[config.mk]
export PLATFORM = ihp-sg13g2
export DESIGN_NAME = input_debounce_3ch
export DESIGN_NICKNAME = d
export VERILOG_FILES = /design/src/rtl/debounce_pkg.sv /design/src/rtl/debounce_ch.sv /design/src/rtl/input_debounce_3ch.sv
export SDC_FILE = /design/constraint.sdc
export NUM_CORES = 1
export LEC_CHECK = 0
export BUFFER_PORTS_ARGS = -buffer_cell sg13g2_buf_2
export CORE_ASPECT_RATIO = 0.8
export CORE_MARGIN = 20
export CORE_UTILIZATION = 40
export DETAILED_ROUTE_END_ITERATION = 6
export GPL_TIMING_DRIVEN = 1
export PLACE_DENSITY = 0.65
export SYNTH_ARGS = -nofsm -noshare
export SYNTH_HDL_FRONTEND = slang
export SYNTH_SLANG_ARGS = --single-unit
[constraint.sdc]
create_clock -name clk -period 1.3 [get_ports clk]
set_clock_uncertainty 0.1 [all_clocks]
set_input_delay 0 -clock clk [delete_from_list [all_inputs] [get_ports clk]]
set_output_delay 0 -clock clk [all_outputs]
set_load 0.01 [all_outputs]
[src/rtl/debounce_pkg.sv]
// Shared types and limits for the three-channel input debouncer.
package debounce_pkg;

    localparam int NUM_CH   = 3;
    localparam int SYNC_MIN = 2;
    localparam int SYNC_MAX = 4;

    typedef enum logic [0:0] {
        STABLE  = 1'b0,
        CONFIRM = 1'b1
    } deb_state_t;

    // Clamp a requested synchroniser depth into the supported range.
    function automatic int clamp_sync_stages(input int n);
        if (n < SYNC_MIN) begin
            return SYNC_MIN;
        end else if (n > SYNC_MAX) begin
            return SYNC_MAX;
        end else begin
            return n;
        end
    endfunction

endpackage

[src/rtl/debounce_ch.sv]
// One debounce channel: synchroniser chain, STABLE/CONFIRM FSM, counter and
// registered rise/fall pulses. o_state_nxt feeds the top-level all_stable flop.
module debounce_ch
    import debounce_pkg::*;
#(
    parameter int SYNC_STAGES     = 2,
    parameter int DEBOUNCE_CYCLES = 16
) (
    input  logic       clk,
    input  logic       rst,
    input  logic       i_raw,
    input  logic       i_tick,
    output logic       o_level,
    output logic       o_rise,
    output logic       o_fall,
    output deb_state_t o_state_nxt
);

    localparam int               SYNC_N   = clamp_sync_stages(SYNC_STAGES);
    localparam int               CNT_W    = $clog2(DEBOUNCE_CYCLES) + 1;
    localparam logic [CNT_W-1:0] CNT_LAST = CNT_W'(DEBOUNCE_CYCLES - 1);
    localparam logic [CNT_W-1:0] CNT_ONE  = CNT_W'(1);
    localparam logic [CNT_W-1:0] CNT_ZERO = '0;
    localparam bit               ONE_SHOT = (DEBOUNCE_CYCLES == 1);

    logic [SYNC_N-1:0] r_sync;
    deb_state_t        r_state;
    logic [CNT_W-1:0]  r_cnt;
    logic              r_out;
    logic              r_rise;
    logic              r_fall;

    logic              w_s;
    deb_state_t        w_state_nxt;
    logic [CNT_W-1:0]  w_cnt_nxt;
    logic              w_out_nxt;
    logic              w_rise_nxt;
    logic              w_fall_nxt;

    assign w_s = r_sync[SYNC_N-1];

    // Synchroniser chain; only its last stage is ever looked at.
    always_ff @(posedge clk or posedge rst) begin
        if (rst) begin
            r_sync <= '0;
        end else begin
            r_sync <= {r_sync[SYNC_N-2:0], i_raw};
        end
    end

    // FSM state, counter, level and pulse registers.
    always_ff @(posedge clk or posedge rst) begin
        if (rst) begin
            r_state <= STABLE;
            r_cnt   <= CNT_ZERO;
            r_out   <= 1'b0;
            r_rise  <= 1'b0;
            r_fall  <= 1'b0;
        end else begin
            r_state <= w_state_nxt;
            r_cnt   <= w_cnt_nxt;
            r_out   <= w_out_nxt;
            r_rise  <= w_rise_nxt;
            r_fall  <= w_fall_nxt;
        end
    end

    // Next state: glitch check runs every clock, counting only on tick.
    always_comb begin
        w_state_nxt = r_state;
        w_cnt_nxt   = r_cnt;
        w_out_nxt   = r_out;
        case (r_state)
            STABLE: begin
                if (w_s != r_out) begin
                    if (i_tick) begin
                        if (ONE_SHOT) begin
                            w_out_nxt   = w_s;
                            w_cnt_nxt   = CNT_ZERO;
                            w_state_nxt = STABLE;
                        end else begin
                            w_cnt_nxt   = CNT_ONE;
                            w_state_nxt = CONFIRM;
                        end
                    end else begin
                        w_cnt_nxt   = CNT_ZERO;
                        w_state_nxt = CONFIRM;
                    end
                end else begin
                    w_cnt_nxt = CNT_ZERO;
                end
            end
            CONFIRM: begin
                if (w_s == r_out) begin
                    w_cnt_nxt   = CNT_ZERO;
                    w_state_nxt = STABLE;
                end else if (i_tick) begin
                    if (r_cnt == CNT_LAST) begin
                        w_out_nxt   = w_s;
                        w_cnt_nxt   = CNT_ZERO;
                        w_state_nxt = STABLE;
                    end else begin
                        w_cnt_nxt = r_cnt + CNT_ONE;
                    end
                end else begin
                    w_cnt_nxt = r_cnt;
                end
            end
            default: begin
                w_cnt_nxt   = CNT_ZERO;
                w_state_nxt = STABLE;
            end
        endcase
    end

    // Pulses are taken from the level change so they land with the new level.
    always_comb begin
        w_rise_nxt = 1'b0;
        w_fall_nxt = 1'b0;
        if (w_out_nxt != r_out) begin
            w_rise_nxt = w_out_nxt;
            w_fall_nxt = ~w_out_nxt;
        end else begin
            w_rise_nxt = 1'b0;
            w_fall_nxt = 1'b0;
        end
    end

    assign o_level     = r_out;
    assign o_rise      = r_rise;
    assign o_fall      = r_fall;
    assign o_state_nxt = w_state_nxt;

endmodule

[src/rtl/input_debounce_3ch.sv]
// Three independent synchronise-and-debounce channels producing clean a/b/c
// levels, per-channel edge pulses and a registered all-stable flag.
module input_debounce_3ch
    import debounce_pkg::*;
#(
    parameter int SYNC_STAGES     = 2,
    parameter int DEBOUNCE_CYCLES = 16
) (
    input  logic              clk,
    input  logic              rst,
    input  logic [NUM_CH-1:0] raw_in,
    input  logic              tick,
    output logic              a,
    output logic              b,
    output logic              c,
    output logic [NUM_CH-1:0] rise,
    output logic [NUM_CH-1:0] fall,
    output logic              all_stable
);

    logic [NUM_CH-1:0] w_level;
    logic [NUM_CH-1:0] w_rise;
    logic [NUM_CH-1:0] w_fall;
    deb_state_t        w_state_nxt [NUM_CH];
    logic              w_all_stable_nxt;
    logic              r_all_stable;

    for (genvar g = 0; g < NUM_CH; g++) begin : g_ch
        debounce_ch #(
            .SYNC_STAGES     (SYNC_STAGES),
            .DEBOUNCE_CYCLES (DEBOUNCE_CYCLES)
        ) u_ch (
            .clk         (clk),
            .rst         (rst),
            .i_raw       (raw_in[g]),
            .i_tick      (tick),
            .o_level     (w_level[g]),
            .o_rise      (w_rise[g]),
            .o_fall      (w_fall[g]),
            .o_state_nxt (w_state_nxt[g])
        );
    end

    // Built from next-state so the flag tracks the channel state registers.
    always_comb begin
        w_all_stable_nxt = 1'b1;
        for (int i = 0; i < NUM_CH; i++) begin
            if (w_state_nxt[i] != STABLE) begin
                w_all_stable_nxt = 1'b0;
            end else begin
                w_all_stable_nxt = w_all_stable_nxt;
            end
        end
    end

    // all_stable register; idle channels are stable so reset value is 1.
    always_ff @(posedge clk or posedge rst) begin
        if (rst) begin
            r_all_stable <= 1'b1;
        end else begin
            r_all_stable <= w_all_stable_nxt;
        end
    end

    assign a          = w_level[0];
    assign b          = w_level[1];
    assign c          = w_level[2];
    assign rise       = w_rise;
    assign fall       = w_fall;
    assign all_stable = r_all_stable;

endmodule

### After elaboration in Yosys (flattened, before gate mapping)

Index checks and enable logic that the tools add are counted.

| word-level totals | value |
|---|---|
| register bits | 34 |
| input bits | 6 |

| operators by class | value |
|---|---|
| muxes and demuxes | 52 |
| add/sub/neg operators | 3 |
| bitwise logic cells | 6 |
| equality and inequality tests | 15 |

Operators with widths:

| kind | count |
|---|---|
| 5-bit two-way mux | 11 |
| 1-bit two-way mux | 35 |
| 5-bit one-hot mux with 2 select lines | 3 |
| 5-bit by 1-bit adder with 5-bit output (second input constant) | 3 |
| 5-bit by 4-bit == test with 1-bit output (second input constant) | 3 |
| 3-bit != test (second input constant) | 3 |
| 1-bit != test | 6 |
| 1-bit inverter | 6 |
| 1-bit one-hot mux with 2 select lines | 3 |
| 1-bit == test | 3 |

### Depth between registers and ports, before layout

Gate-level depths: netlist of the first run.

| logic depth | value |
|---|---|
| depth in word-level cells | 8 |
| mapped depth | 4 |
| gate-level depth less buffers | 3 |

### Modules after synthesis

Synthesis of the first run repeated with hierarchy kept, for this count alone.

| second synthesis, totals | value |
|---|---|
| cells, all modules | 115 |
| area total of the unflattened synthesis | 2456.7 um^2 |

By module, submodules not included:

| module | area each (um^2) | cells an instance | times used | seq. area each (um^2) |
|---|---|---|---|---|
| debounce_ch | 794.7 | 37 | 3 | 538.9 |
| input_debounce_3ch | 72.6 | 4 | 1 | 49.0 |

### Least setup slack after synthesis of the first run

Ideal clock, no wire load.

| path | value |
|---|---|
| path type | register to register |
| start point | reg g_ch[0].u_ch.r_cnt[0] |
| end point | reg g_ch[0].u_ch.r_out |
| clock period less this slack | 899 ps |
| path slack | 401 ps |
| arrival time | 680 ps |
| cell stages (with the launch flop) | 4 |
| setup time | 119 ps |
| cells stage by stage | dfrbpq_1 -> nand4_1 -> or2_1 -> mux2_1 |

| between the ends | value |
|---|---|
| word-level cells in the longest chain between the ends | 5 |

RTL lines:

| item | RTL line | text |
|---|---|---|
| start: declaration | debounce_ch.sv:28 | `logic [CNT_W-1:0] r_cnt;` |
| start signal: assignment | debounce_ch.sv:61 | `r_cnt <= w_cnt_nxt;` |
| 5-bit by 4-bit == test with 1-bit output | debounce_ch.sv:98 | `if (r_cnt == CNT_LAST) begin` |
| 1-bit two-way mux | debounce_ch.sv:98 |  |
| 1-bit two-way mux | debounce_ch.sv:97 | `end else if (i_tick) begin` |
| 1-bit two-way mux | debounce_ch.sv:94 | `if (w_s == r_out) begin` |
| 1-bit two-way mux | debounce_ch.sv:73 | `case (r_state)` |
| end signal: assignment | debounce_ch.sv:62 | `r_out <= w_out_nxt;` |
| end: declaration | debounce_ch.sv:29 | `logic r_out;` |

No other way between the ends.
A chain may end at the register's enable or synchronous reset.

### Worst setup path in the final report of the first run

| path | value |
|---|---|
| start point | in tick |
| end point | reg g_ch[0].u_ch.r_out |

| between the ends | value |
|---|---|
| word-level cells in the longest chain between the ends | 3 |

RTL lines:

| item | RTL line | text |
|---|---|---|
| start: declaration | input_debounce_3ch.sv:12 | `input logic tick,` |
| 1-bit two-way mux | debounce_ch.sv:97 |  |
| 1-bit two-way mux | debounce_ch.sv:94 |  |
| 1-bit two-way mux | debounce_ch.sv:73 |  |

No other way between the ends.

==> impl_metrics.env, run 1 <==
export IMPL_syn_area_um2=2540
export IMPL_syn_nets=130
export IMPL_grt_max_degree=9
export IMPL_final_hold_viol_count=0
export IMPL_vdd_drop_max_mv=3.35
export IMPL_die_x_um=129
export IMPL_pre_cts_ws_ps=279
export IMPL_dp_hpwl_mm=2.48
export IMPL_cap_violations=0
export IMPL_final_area_um2=2870
export IMPL_avgViaCountPerCell=5.54
export IMPL_swShare_pct=14.4
export IMPL_p_per_area_nw_per_um2=699
export IMPL_drv_slew=0
export IMPL_cp_max_fo=6
export IMPL_p_leak_nw=211
export IMPL_grt_total_usage_pct=3.79
export IMPL_first_iter_violations=66
export IMPL_combPwrFrac_pct=3.0
export IMPL_switchingPower_w=0.000289
export IMPL_drv_fanout=0
export IMPL_relSlewSlack_pct=89.8
export IMPL_core_um2=6040
export IMPL_setup_tns_ps=0
export IMPL_period_share_pct=86.0
export IMPL_port_buffers=15
export IMPL_required_ps=1300
export IMPL_cts_buffer_depth=2
export IMPL_wl_per_cell_um=21.2
export IMPL_rsz0062_at_grt="no"
export IMPL_io_pins=16
export IMPL_synth_common_cells="34 x dfrbpq_1, 16 x inv_1, 11 x nor2_1"
export IMPL_fin_nets=161
export IMPL_clk_latency_ps=220
export IMPL_grt_first_pass_wirelength_mm=5.70
export IMPL_path_class="in2reg"
export IMPL_cts_root_buffer="buf_4"
export IMPL_rr_worst_depth=3
export IMPL_clockPowerShare_pct=25.4
export IMPL_yosys_warnings=1
export IMPL_hold_class="in2async"
export IMPL_crit_path_start_kind="input port"
export IMPL_synth_distinct_cells=17
export IMPL_synth_area_per_cell_um2=20.5
export IMPL_p_int_w=0.00172
export IMPL_overflow=0
export IMPL_die_h_um=111
export IMPL_cts_tree="built"
export IMPL_grt_pass1_vias=957
export IMPL_rows=18
export IMPL_fin_crit_ps=1120
export IMPL_diodes=0
export IMPL_wl_metal4_um=62
export IMPL_detail_route_antenna_nets=0
export IMPL_dr_max_layer_used="Metal4"
export IMPL_synth_seq_area_share_pct=65.6
export IMPL_clock_sinks=34
export IMPL_status="finished clean"
export IMPL_max_freq_mhz=894
export IMPL_setup_viol=0
export IMPL_syn_to_final_growth_pct=13.2
export IMPL_syn_inst=124
export IMPL_die_area_um2=14400
export IMPL_worstMarginPinSlew_ps=257
export IMPL_antenna_found_initial=0
export IMPL_synth_most_common_cell="dfrbpq_1"
export IMPL_synth_area_leaders="dfrbpq_1 66%, xor2_1 5.7%, inv_1 3.4%, nor2_1 3.1%, nor3_1 2.9%"
export IMPL_clk_pin_slew_ps=40
export IMPL_cp_end_kind="flop"
export IMPL_drc=0
export IMPL_cts_buffers=9
export IMPL_dpl_instance_area_um2=2640
export IMPL_dr_pass1_iters=3
export IMPL_wl_metal2_mm=1.87
export IMPL_setup_ws_ps=182
export IMPL_finalWirelength_mm=3.36
export IMPL_tap_cells=0
export IMPL_layout_drive_gt1_share_pct=15.1
export IMPL_htreeDepth=3
export IMPL_synthFlopType="dfrbpq_1"
export IMPL_dr_total_vias=881
export IMPL_seqPwrFrac_pct=71.5
export IMPL_initial_utilization_pct=42.0
export IMPL_arrival_ps=1120
export IMPL_wl_metal3_mm=1.44
export IMPL_gp_congestion=0.484
export IMPL_synth_seq_cells=34
export IMPL_yosysTopAreaCell="dfrbpq_1"
export IMPL_synth_largest_type_area_fraction_pct=65.6
==> per-layer routing <==
layer	up-vias	track usage (%)
Metal5	-	0
Metal4	0	0
Metal3	16	6.07
Metal2	380	9.45
Metal1	485	-
==> path summary, 6_finish.rpt <==
path / start / endpoint / slack, ps
worst max-delay path: tick / g_ch[0].u_ch.o_level / 180
worst min-delay path: rst / g_ch[2].u_ch.r_sync[0] / 90
worst max register to register: g_ch[2].u_ch.r_cnt[0] / g_ch[2].u_ch.o_level / 270
worst min register to register: g_ch[2].u_ch.r_sync[0] / g_ch[2].u_ch.r_sync[1] / 100
max in group asynchronous: rst / g_ch[1].u_ch.r_sync[0] / 760
min in group clk: g_ch[2].u_ch.r_sync[0] / g_ch[2].u_ch.r_sync[1] / 100
==> power groups by stage <==
stage / logic, W / clock network (W) / registers [W]
global route: 0.0000688 / 0.000574 / 0.00144
finish: 0.0000608 / 0.000511 / 0.00144
CTS: 0.0000616 / 0.000528 / 0.00144
floorplan: 0.0000400 / 0 / 0.00145
detailed placement: 0.0000539 / 0 / 0.00145
global placement: 0.0000515 / 0 / 0.00145
==> logic make-up after synthesis <==
| logic type | share of synthesized area (%) |
|---|---|
| and+or+nand+nor | 15.3 |
| DFF | 65.6 |
| buffers and inverters | 6.93 |
| xor gates and xnor gates | 8.58 |
| AOI/OAI and AO/OA | 1.43 |
| muxes | 2.14 |
==> worst max-delay path, stage by stage <==
cell	delay (ps)
dlygate4sd3_1	350
buf_2	100
buf_1	120
nand4_1	220
or2_1	190
mux2_1	140
==> sequential cells by signal, indices dropped and copies added (netlist names) <==
| register | count |
|---|---|
| all_stable | 1 |
| g_ch.u_ch.o_fall | 3 |
| g_ch.u_ch.o_level | 3 |
| g_ch.u_ch.o_rise | 3 |
| g_ch.u_ch.r_cnt | 15 |
| g_ch.u_ch.r_state | 3 |
| g_ch.u_ch.r_sync | 6 |
==> timing repair <==
item,in CTS,in global routing
hold endpoints to repair,5,0
gates resized for setup,0,0
setup buffers,0,0
hold buffers,4,0
==> cells in the final DEF (no fill, tap or decap), types with 5 or more instances in the layout <==
master	instances
buf_1	8
nand2_1	9
nand3_1	5
inv_1	22
dfrbpq_1	34
xnor2_1	5
buf_4	9
nor3_1	8
buf_2	15
nor2_1	11
xor2_1	10
==> metrics by stage <==
stage	total power [W]	std cells	hold slack [ps]	util, %
after CTS	0.00203	159	92.4	47.5
after global routing	0.00208	159	102	47.5
final	0.00201	159	94.5	47.5
after global placement	0.00150	140	-9.17	43.8
after detailed placement	0.00151	140	-8.88	43.8
after floorplan	0.00149	124	-67.8	-
==> layout make-up <==
class | count | area (um^2)
fill | 350 | 3170
sequential | 34 | 1670
multi-input combinational | 67 | 697
timing repair buffer | 27 | 259
clock buffer | 9 | 131
inverter | 16 | 87.1
clock inverter | 6 | 32.7
(Power assumes the default switching activity.)
==> inputs of run 2 (changes only) <==
MAX_ROUTING_LAYER = Metal4   (was default)
==> impl_metrics.env, run 2 (synthesis results as in run 1) <==
export IMPL_status="finished clean"
export IMPL_rr_startpoint="g_ch[2].u_ch.r_cnt[0]"
export IMPL_cts_buffers=9
export IMPL_clock_sinks=34
export IMPL_drv_fanout=0
export IMPL_vdd_drop_max_mv=3.35
export IMPL_layout_drive_gt1_share_pct=15.1
export IMPL_crit_path_start_kind="input port"
export IMPL_r2r_slack_ps=260
export IMPL_overflow=0
export IMPL_rows=18
export IMPL_multi_input_area_um2=697
export IMPL_drc=0
export IMPL_rr_worst_depth=3
export IMPL_cap_violations=0
export IMPL_grt_first_pass_wirelength_mm=5.70
export IMPL_path_class="in2reg"
export IMPL_htreeDepth=3
export IMPL_final_cell_mix="34 x dfrbpq_1, 22 x inv_1, 15 x buf_2, 11 x nor2_1, 10 x xor2_1"
export IMPL_top_regs="g_ch.u_ch.r_cnt (15), g_ch.u_ch.r_sync (6)"
export IMPL_gp_congestion=0.595
export IMPL_required_ps=1300
export IMPL_dr_pass1_iters=4
export IMPL_die_area_um2=14400
export IMPL_avgViaCountPerCell=5.58
export IMPL_setup_ws_ps=176
export IMPL_cp_max_fo=6
export IMPL_grt_pass1_vias=973
export IMPL_diodes=0
export IMPL_fin_crit_ps=1120
export IMPL_setup_tns_ps=0
export IMPL_io_pins=16
export IMPL_syn_to_final_growth_pct=13.2
export IMPL_wl_metal4_um=81
export IMPL_detail_route_antenna_nets=0
export IMPL_final_seq_area_um2=1670
export IMPL_clk_latency_ps=220
export IMPL_cp_end_kind="flop"
export IMPL_clk_pin_slew_ps=40
export IMPL_p_per_area_nw_per_um2=699
export IMPL_grt_max_degree=9
export IMPL_fill_cells=350
export IMPL_cts_buffer_depth=2
export IMPL_core_um2=6040
export IMPL_relSlewSlack_pct=89.6
export IMPL_cts_tree="built"
export IMPL_final_common_cell="dfrbpq_1"
export IMPL_largest_reg_flops=15
export IMPL_first_iter_violations=58
export IMPL_pre_cts_ws_ps=279
export IMPL_wl_per_cell_um=21.2
export IMPL_period_share_pct=86.5
export IMPL_cts_root_buffer="buf_4"
export IMPL_rsz0062_at_grt="no"
export IMPL_setup_viol=0
export IMPL_hold_class="in2async"
export IMPL_worstReg2RegEnd="g_ch[2].u_ch.o_level"
export IMPL_wl_metal3_mm=1.43
export IMPL_fin_nets=161
export IMPL_worstMarginPinSlew_ps=262
export IMPL_port_buffers=15
export IMPL_p_leak_nw=211
export IMPL_dr_total_vias=887
export IMPL_initial_utilization_pct=42.0
export IMPL_grt_total_usage_pct=5.25
export IMPL_wl_metal2_mm=1.86
export IMPL_max_flop_register="g_ch.u_ch.r_cnt"
export IMPL_antenna_found_initial=0
export IMPL_dr_max_layer_used="Metal4"
export IMPL_final_hold_viol_count=0
export IMPL_tap_cells=0
export IMPL_post_cts_resized=0
export IMPL_finalWirelength_mm=3.37
export IMPL_arrival_ps=1130
export IMPL_die_h_um=111
export IMPL_drv_slew=0
export IMPL_die_x_um=129
export IMPL_max_freq_mhz=890
export IMPL_dp_hpwl_mm=2.48
run 2: cell counts in the layout (fill, tap and decap cells not counted):
No cell type changed its count.
run 2: worst max path at each step:
stage | start | endpoint | cells past startpoint
floorplan | rst | all_stable | 1
global placement | g_ch[1].u_ch.r_cnt[1] | all_stable | 3
detailed placement | g_ch[2].u_ch.r_cnt[0] | g_ch[2].u_ch.o_level | 3
CTS | tick | all_stable | 6
global route | tick | all_stable | 6
finish | tick | g_ch[0].u_ch.o_level | 6
run 2: power by group:
group / switching, W / internal [W]
Sequential: 0.0000116 / 0.00143
Clock: 0.000244 / 0.000267
Combinational: 0.0000333 / 0.0000273
run 2: area by class of cell:
cell class              instances  share of cell area (%)
flip-flops and latches         34                    58.0
multi-input cells              67                    24.3
repair buffers                 27                    9.03
clock buffers                   9                    4.55
inverters                      16                    3.03
clock inverters                 6                    1.14
run 2: timing repair:
| item | 4_1_cts | 5_1_grt |
|---|---|---|
| setup buffers | 0 | 0 |
| hold buffers | 4 | 0 |
| setup endpoints to repair | 0 | 0 |
| hold endpoints to repair | 5 | 0 |
run 2: through the flow:
stage	power, W	hold slack [ps]	util, %	std cells	area (um^2)
global route	0.00208	102	47.5	159	2870
CTS	0.00203	92.4	47.5	159	2870
global placement	0.00150	-9.17	43.8	140	2640
floorplan	0.00149	-67.8	-	124	2540
detailed placement	0.00151	-8.88	43.8	140	2640
finish	0.00201	88.6	47.5	159	2870
run 2: critical path, stage by stage:
cell	delay, ps
dlygate4sd3_1	350
buf_2	110
buf_1	120
nand4_1	220
or2_1	190
mux2_1	140
run 2: layer usage:
metal,vias to the layer above,track usage [%]
Metal4,0,0
Metal3,20,6.10
Metal2,385,9.42
Metal5,-,-
Metal1,482,-
==> inputs of run 3 (changes only) <==
CAP_MARGIN = 20   (was default)
clock period = 1.2 ns   (was 1.3 ns; I/O delays follow)
==> impl_metrics.env, run 3 (synthesis results as in run 1) <==
export IMPL_status="finished clean"
export IMPL_rr_startpoint="g_ch[0].u_ch.r_cnt[0]"
export IMPL_grt_first_pass_wirelength_mm=5.74
export IMPL_min_to="g_ch[0].u_ch.r_sync[1]"
export IMPL_worstMarginPinSlew_ps=270
export IMPL_dp_cells=140
export IMPL_pre_cts_ws_ps=167
export IMPL_layout_drive_gt1_share_pct=15.0
export IMPL_grt_total_usage_pct=5.31
export IMPL_p_per_area_nw_per_um2=755
export IMPL_finalWirelength_mm=3.48
export IMPL_arrival_ps=1070
export IMPL_crit_chain="dlygate4sd3_1 -> buf_2 -> nand4_1 -> or2_1 -> mux2_1"
export IMPL_first_iter_violations=20
export IMPL_clk_latency_ps=220
export IMPL_grt_pass1_vias=966
export IMPL_clock_sinks=34
export IMPL_setup_tns_ps=0
export IMPL_final_cell_mix="34 x dfrbpq_1, 22 x inv_1, 15 x buf_2, 11 x nor2_1, 10 x xor2_1"
export IMPL_fin_nets=162
export IMPL_required_ps=1200
export IMPL_htreeDepth=3
export IMPL_die_h_um=111
export IMPL_relSlewSlack_pct=89.2
export IMPL_r2r_slack_ps=150
export IMPL_cpPeakStageDelay_ps=350
export IMPL_cp_end_kind="flop"
export IMPL_stdcell_count=160
export IMPL_vdd_drop_max_mv=6.87
export IMPL_final_common_cell="dfrbpq_1"
export IMPL_cts_setup_buffers=0
export IMPL_cts_buffers=9
export IMPL_drv_slew=0
export IMPL_multi_input_area_um2=697
export IMPL_path_class="in2reg"
export IMPL_setup_ws_ps=137
export IMPL_detail_route_antenna_nets=0
export IMPL_drv_fanout=0
export IMPL_tap_cells=0
export IMPL_final_util_pct=47.8
export IMPL_avgViaCountPerCell=5.37
export IMPL_dr_pass1_iters=2
export IMPL_crit_path_start_kind="input port"
export IMPL_wl_metal4_um=4
export IMPL_port_buffers=15
export IMPL_overflow=0
export IMPL_final_seq_area_um2=1670
export IMPL_crit_path_top_delay_cell="dlygate4sd3_1"
export IMPL_die_x_um=129
export IMPL_die_area_um2=14400
export IMPL_worstHoldStart="g_ch[0].u_ch.r_sync[0]"
export IMPL_diodes=0
export IMPL_core_um2=6040
export IMPL_grt_max_degree=9
export IMPL_whs_path_depth=0
export IMPL_fin_crit_ps=1060
export IMPL_largest_reg_flops=15
export IMPL_gp_congestion=0.596
export IMPL_setup_viol=0
export IMPL_cts_buffer_depth=2
export IMPL_rr_worst_depth=3
export IMPL_worstReg2RegEnd="g_ch[0].u_ch.o_level"
export IMPL_rsz0062_at_grt="no"
export IMPL_period_share_pct=88.6
export IMPL_dp_hpwl_mm=2.59
export IMPL_top_regs="g_ch.u_ch.r_cnt (15), g_ch.u_ch.r_sync (6)"
export IMPL_crit_buf_inv=2
export IMPL_io_pins=16
export IMPL_final_hold_viol_count=0
export IMPL_max_freq_mhz=941
export IMPL_dr_total_vias=859
export IMPL_wl_metal3_mm=1.46
export IMPL_cts_root_buffer="buf_4"
export IMPL_wl_metal2_mm=2.02
export IMPL_antenna_found_initial=0
export IMPL_power_w=0.00218
export IMPL_cp_startpoint="tick"
export IMPL_rows=18
export IMPL_cp_max_fo=7
export IMPL_drc=0
export IMPL_hold_class="reg2reg"
export IMPL_cts_tree="built"
export IMPL_initial_utilization_pct=42.0
export IMPL_clk_pin_slew_ps=40
export IMPL_cap_violations=0
export IMPL_p_leak_nw=212
export IMPL_crit_family="buffers and inverters"
export IMPL_fill_cells=346
export IMPL_syn_to_final_growth_pct=13.8
export IMPL_wl_per_cell_um=21.8
export IMPL_max_flop_register="g_ch.u_ch.r_cnt"
[run 3: worst max-delay path by stage]
stage,slack (ps),cells past startpoint,endpoint
3_5_place_dp,170,3,g_ch[0].u_ch.o_level
3_3_place_gp,220,3,g_ch[0].u_ch.o_level
2_1_floorplan,300,1,all_stable
5_1_grt,70,5,g_ch[0].u_ch.o_fall
4_1_cts,150,5,g_ch[0].u_ch.o_level
6_report,140,5,g_ch[0].u_ch.o_level
[run 3: what timing repair did]
action | 4_1_cts | 5_1_grt
gates resized for setup | 0 | 0
hold endpoints to repair | 6 | 0
hold buffers | 5 | 0
setup endpoints to repair | 0 | 0
[run 3: metal layers]
layer | GRT usage, % | share of wire (%) | vias to the layer above
Metal5 | - | 0 | -
Metal1 | - | - | 484
Metal3 | 6.45 | 42 | 2
Metal2 | 9.16 | 58 | 373
Metal4 | 0 | 0.11 | 0
[run 3: where the power goes]
group	internal, W	total [W]	switching [W]
clock	0.000289	0.000555	0.000265
combinational	0.0000313	0.0000684	0.0000372
sequential	0.00154	0.00156	0.0000125
total	0.00186	0.00218	0.000315
[run 3: final cells by class]
type	instances	area share (%)
multi-input cells	67	24.1
clock buffers	9	4.52
repair buffers	28	9.55
inverters	16	3.02
clock inverters	6	1.13
flip-flops and latches	34	57.7
[run 3: metrics by stage]
stage                     hold WS, ps  area (um^2)
after detailed placement        -7.44         2640
final                            94.0         2890
after floorplan                 -67.8         2540
after global routing             98.7         2890
after CTS                        95.1         2890
after global placement          -9.24         2640
[run 3: worst reg2reg max path: stages (launching register included)]
cell      delay (ps)
dfrbpq_1         220
nand4_1          270
or2_1            200
mux2_1           140
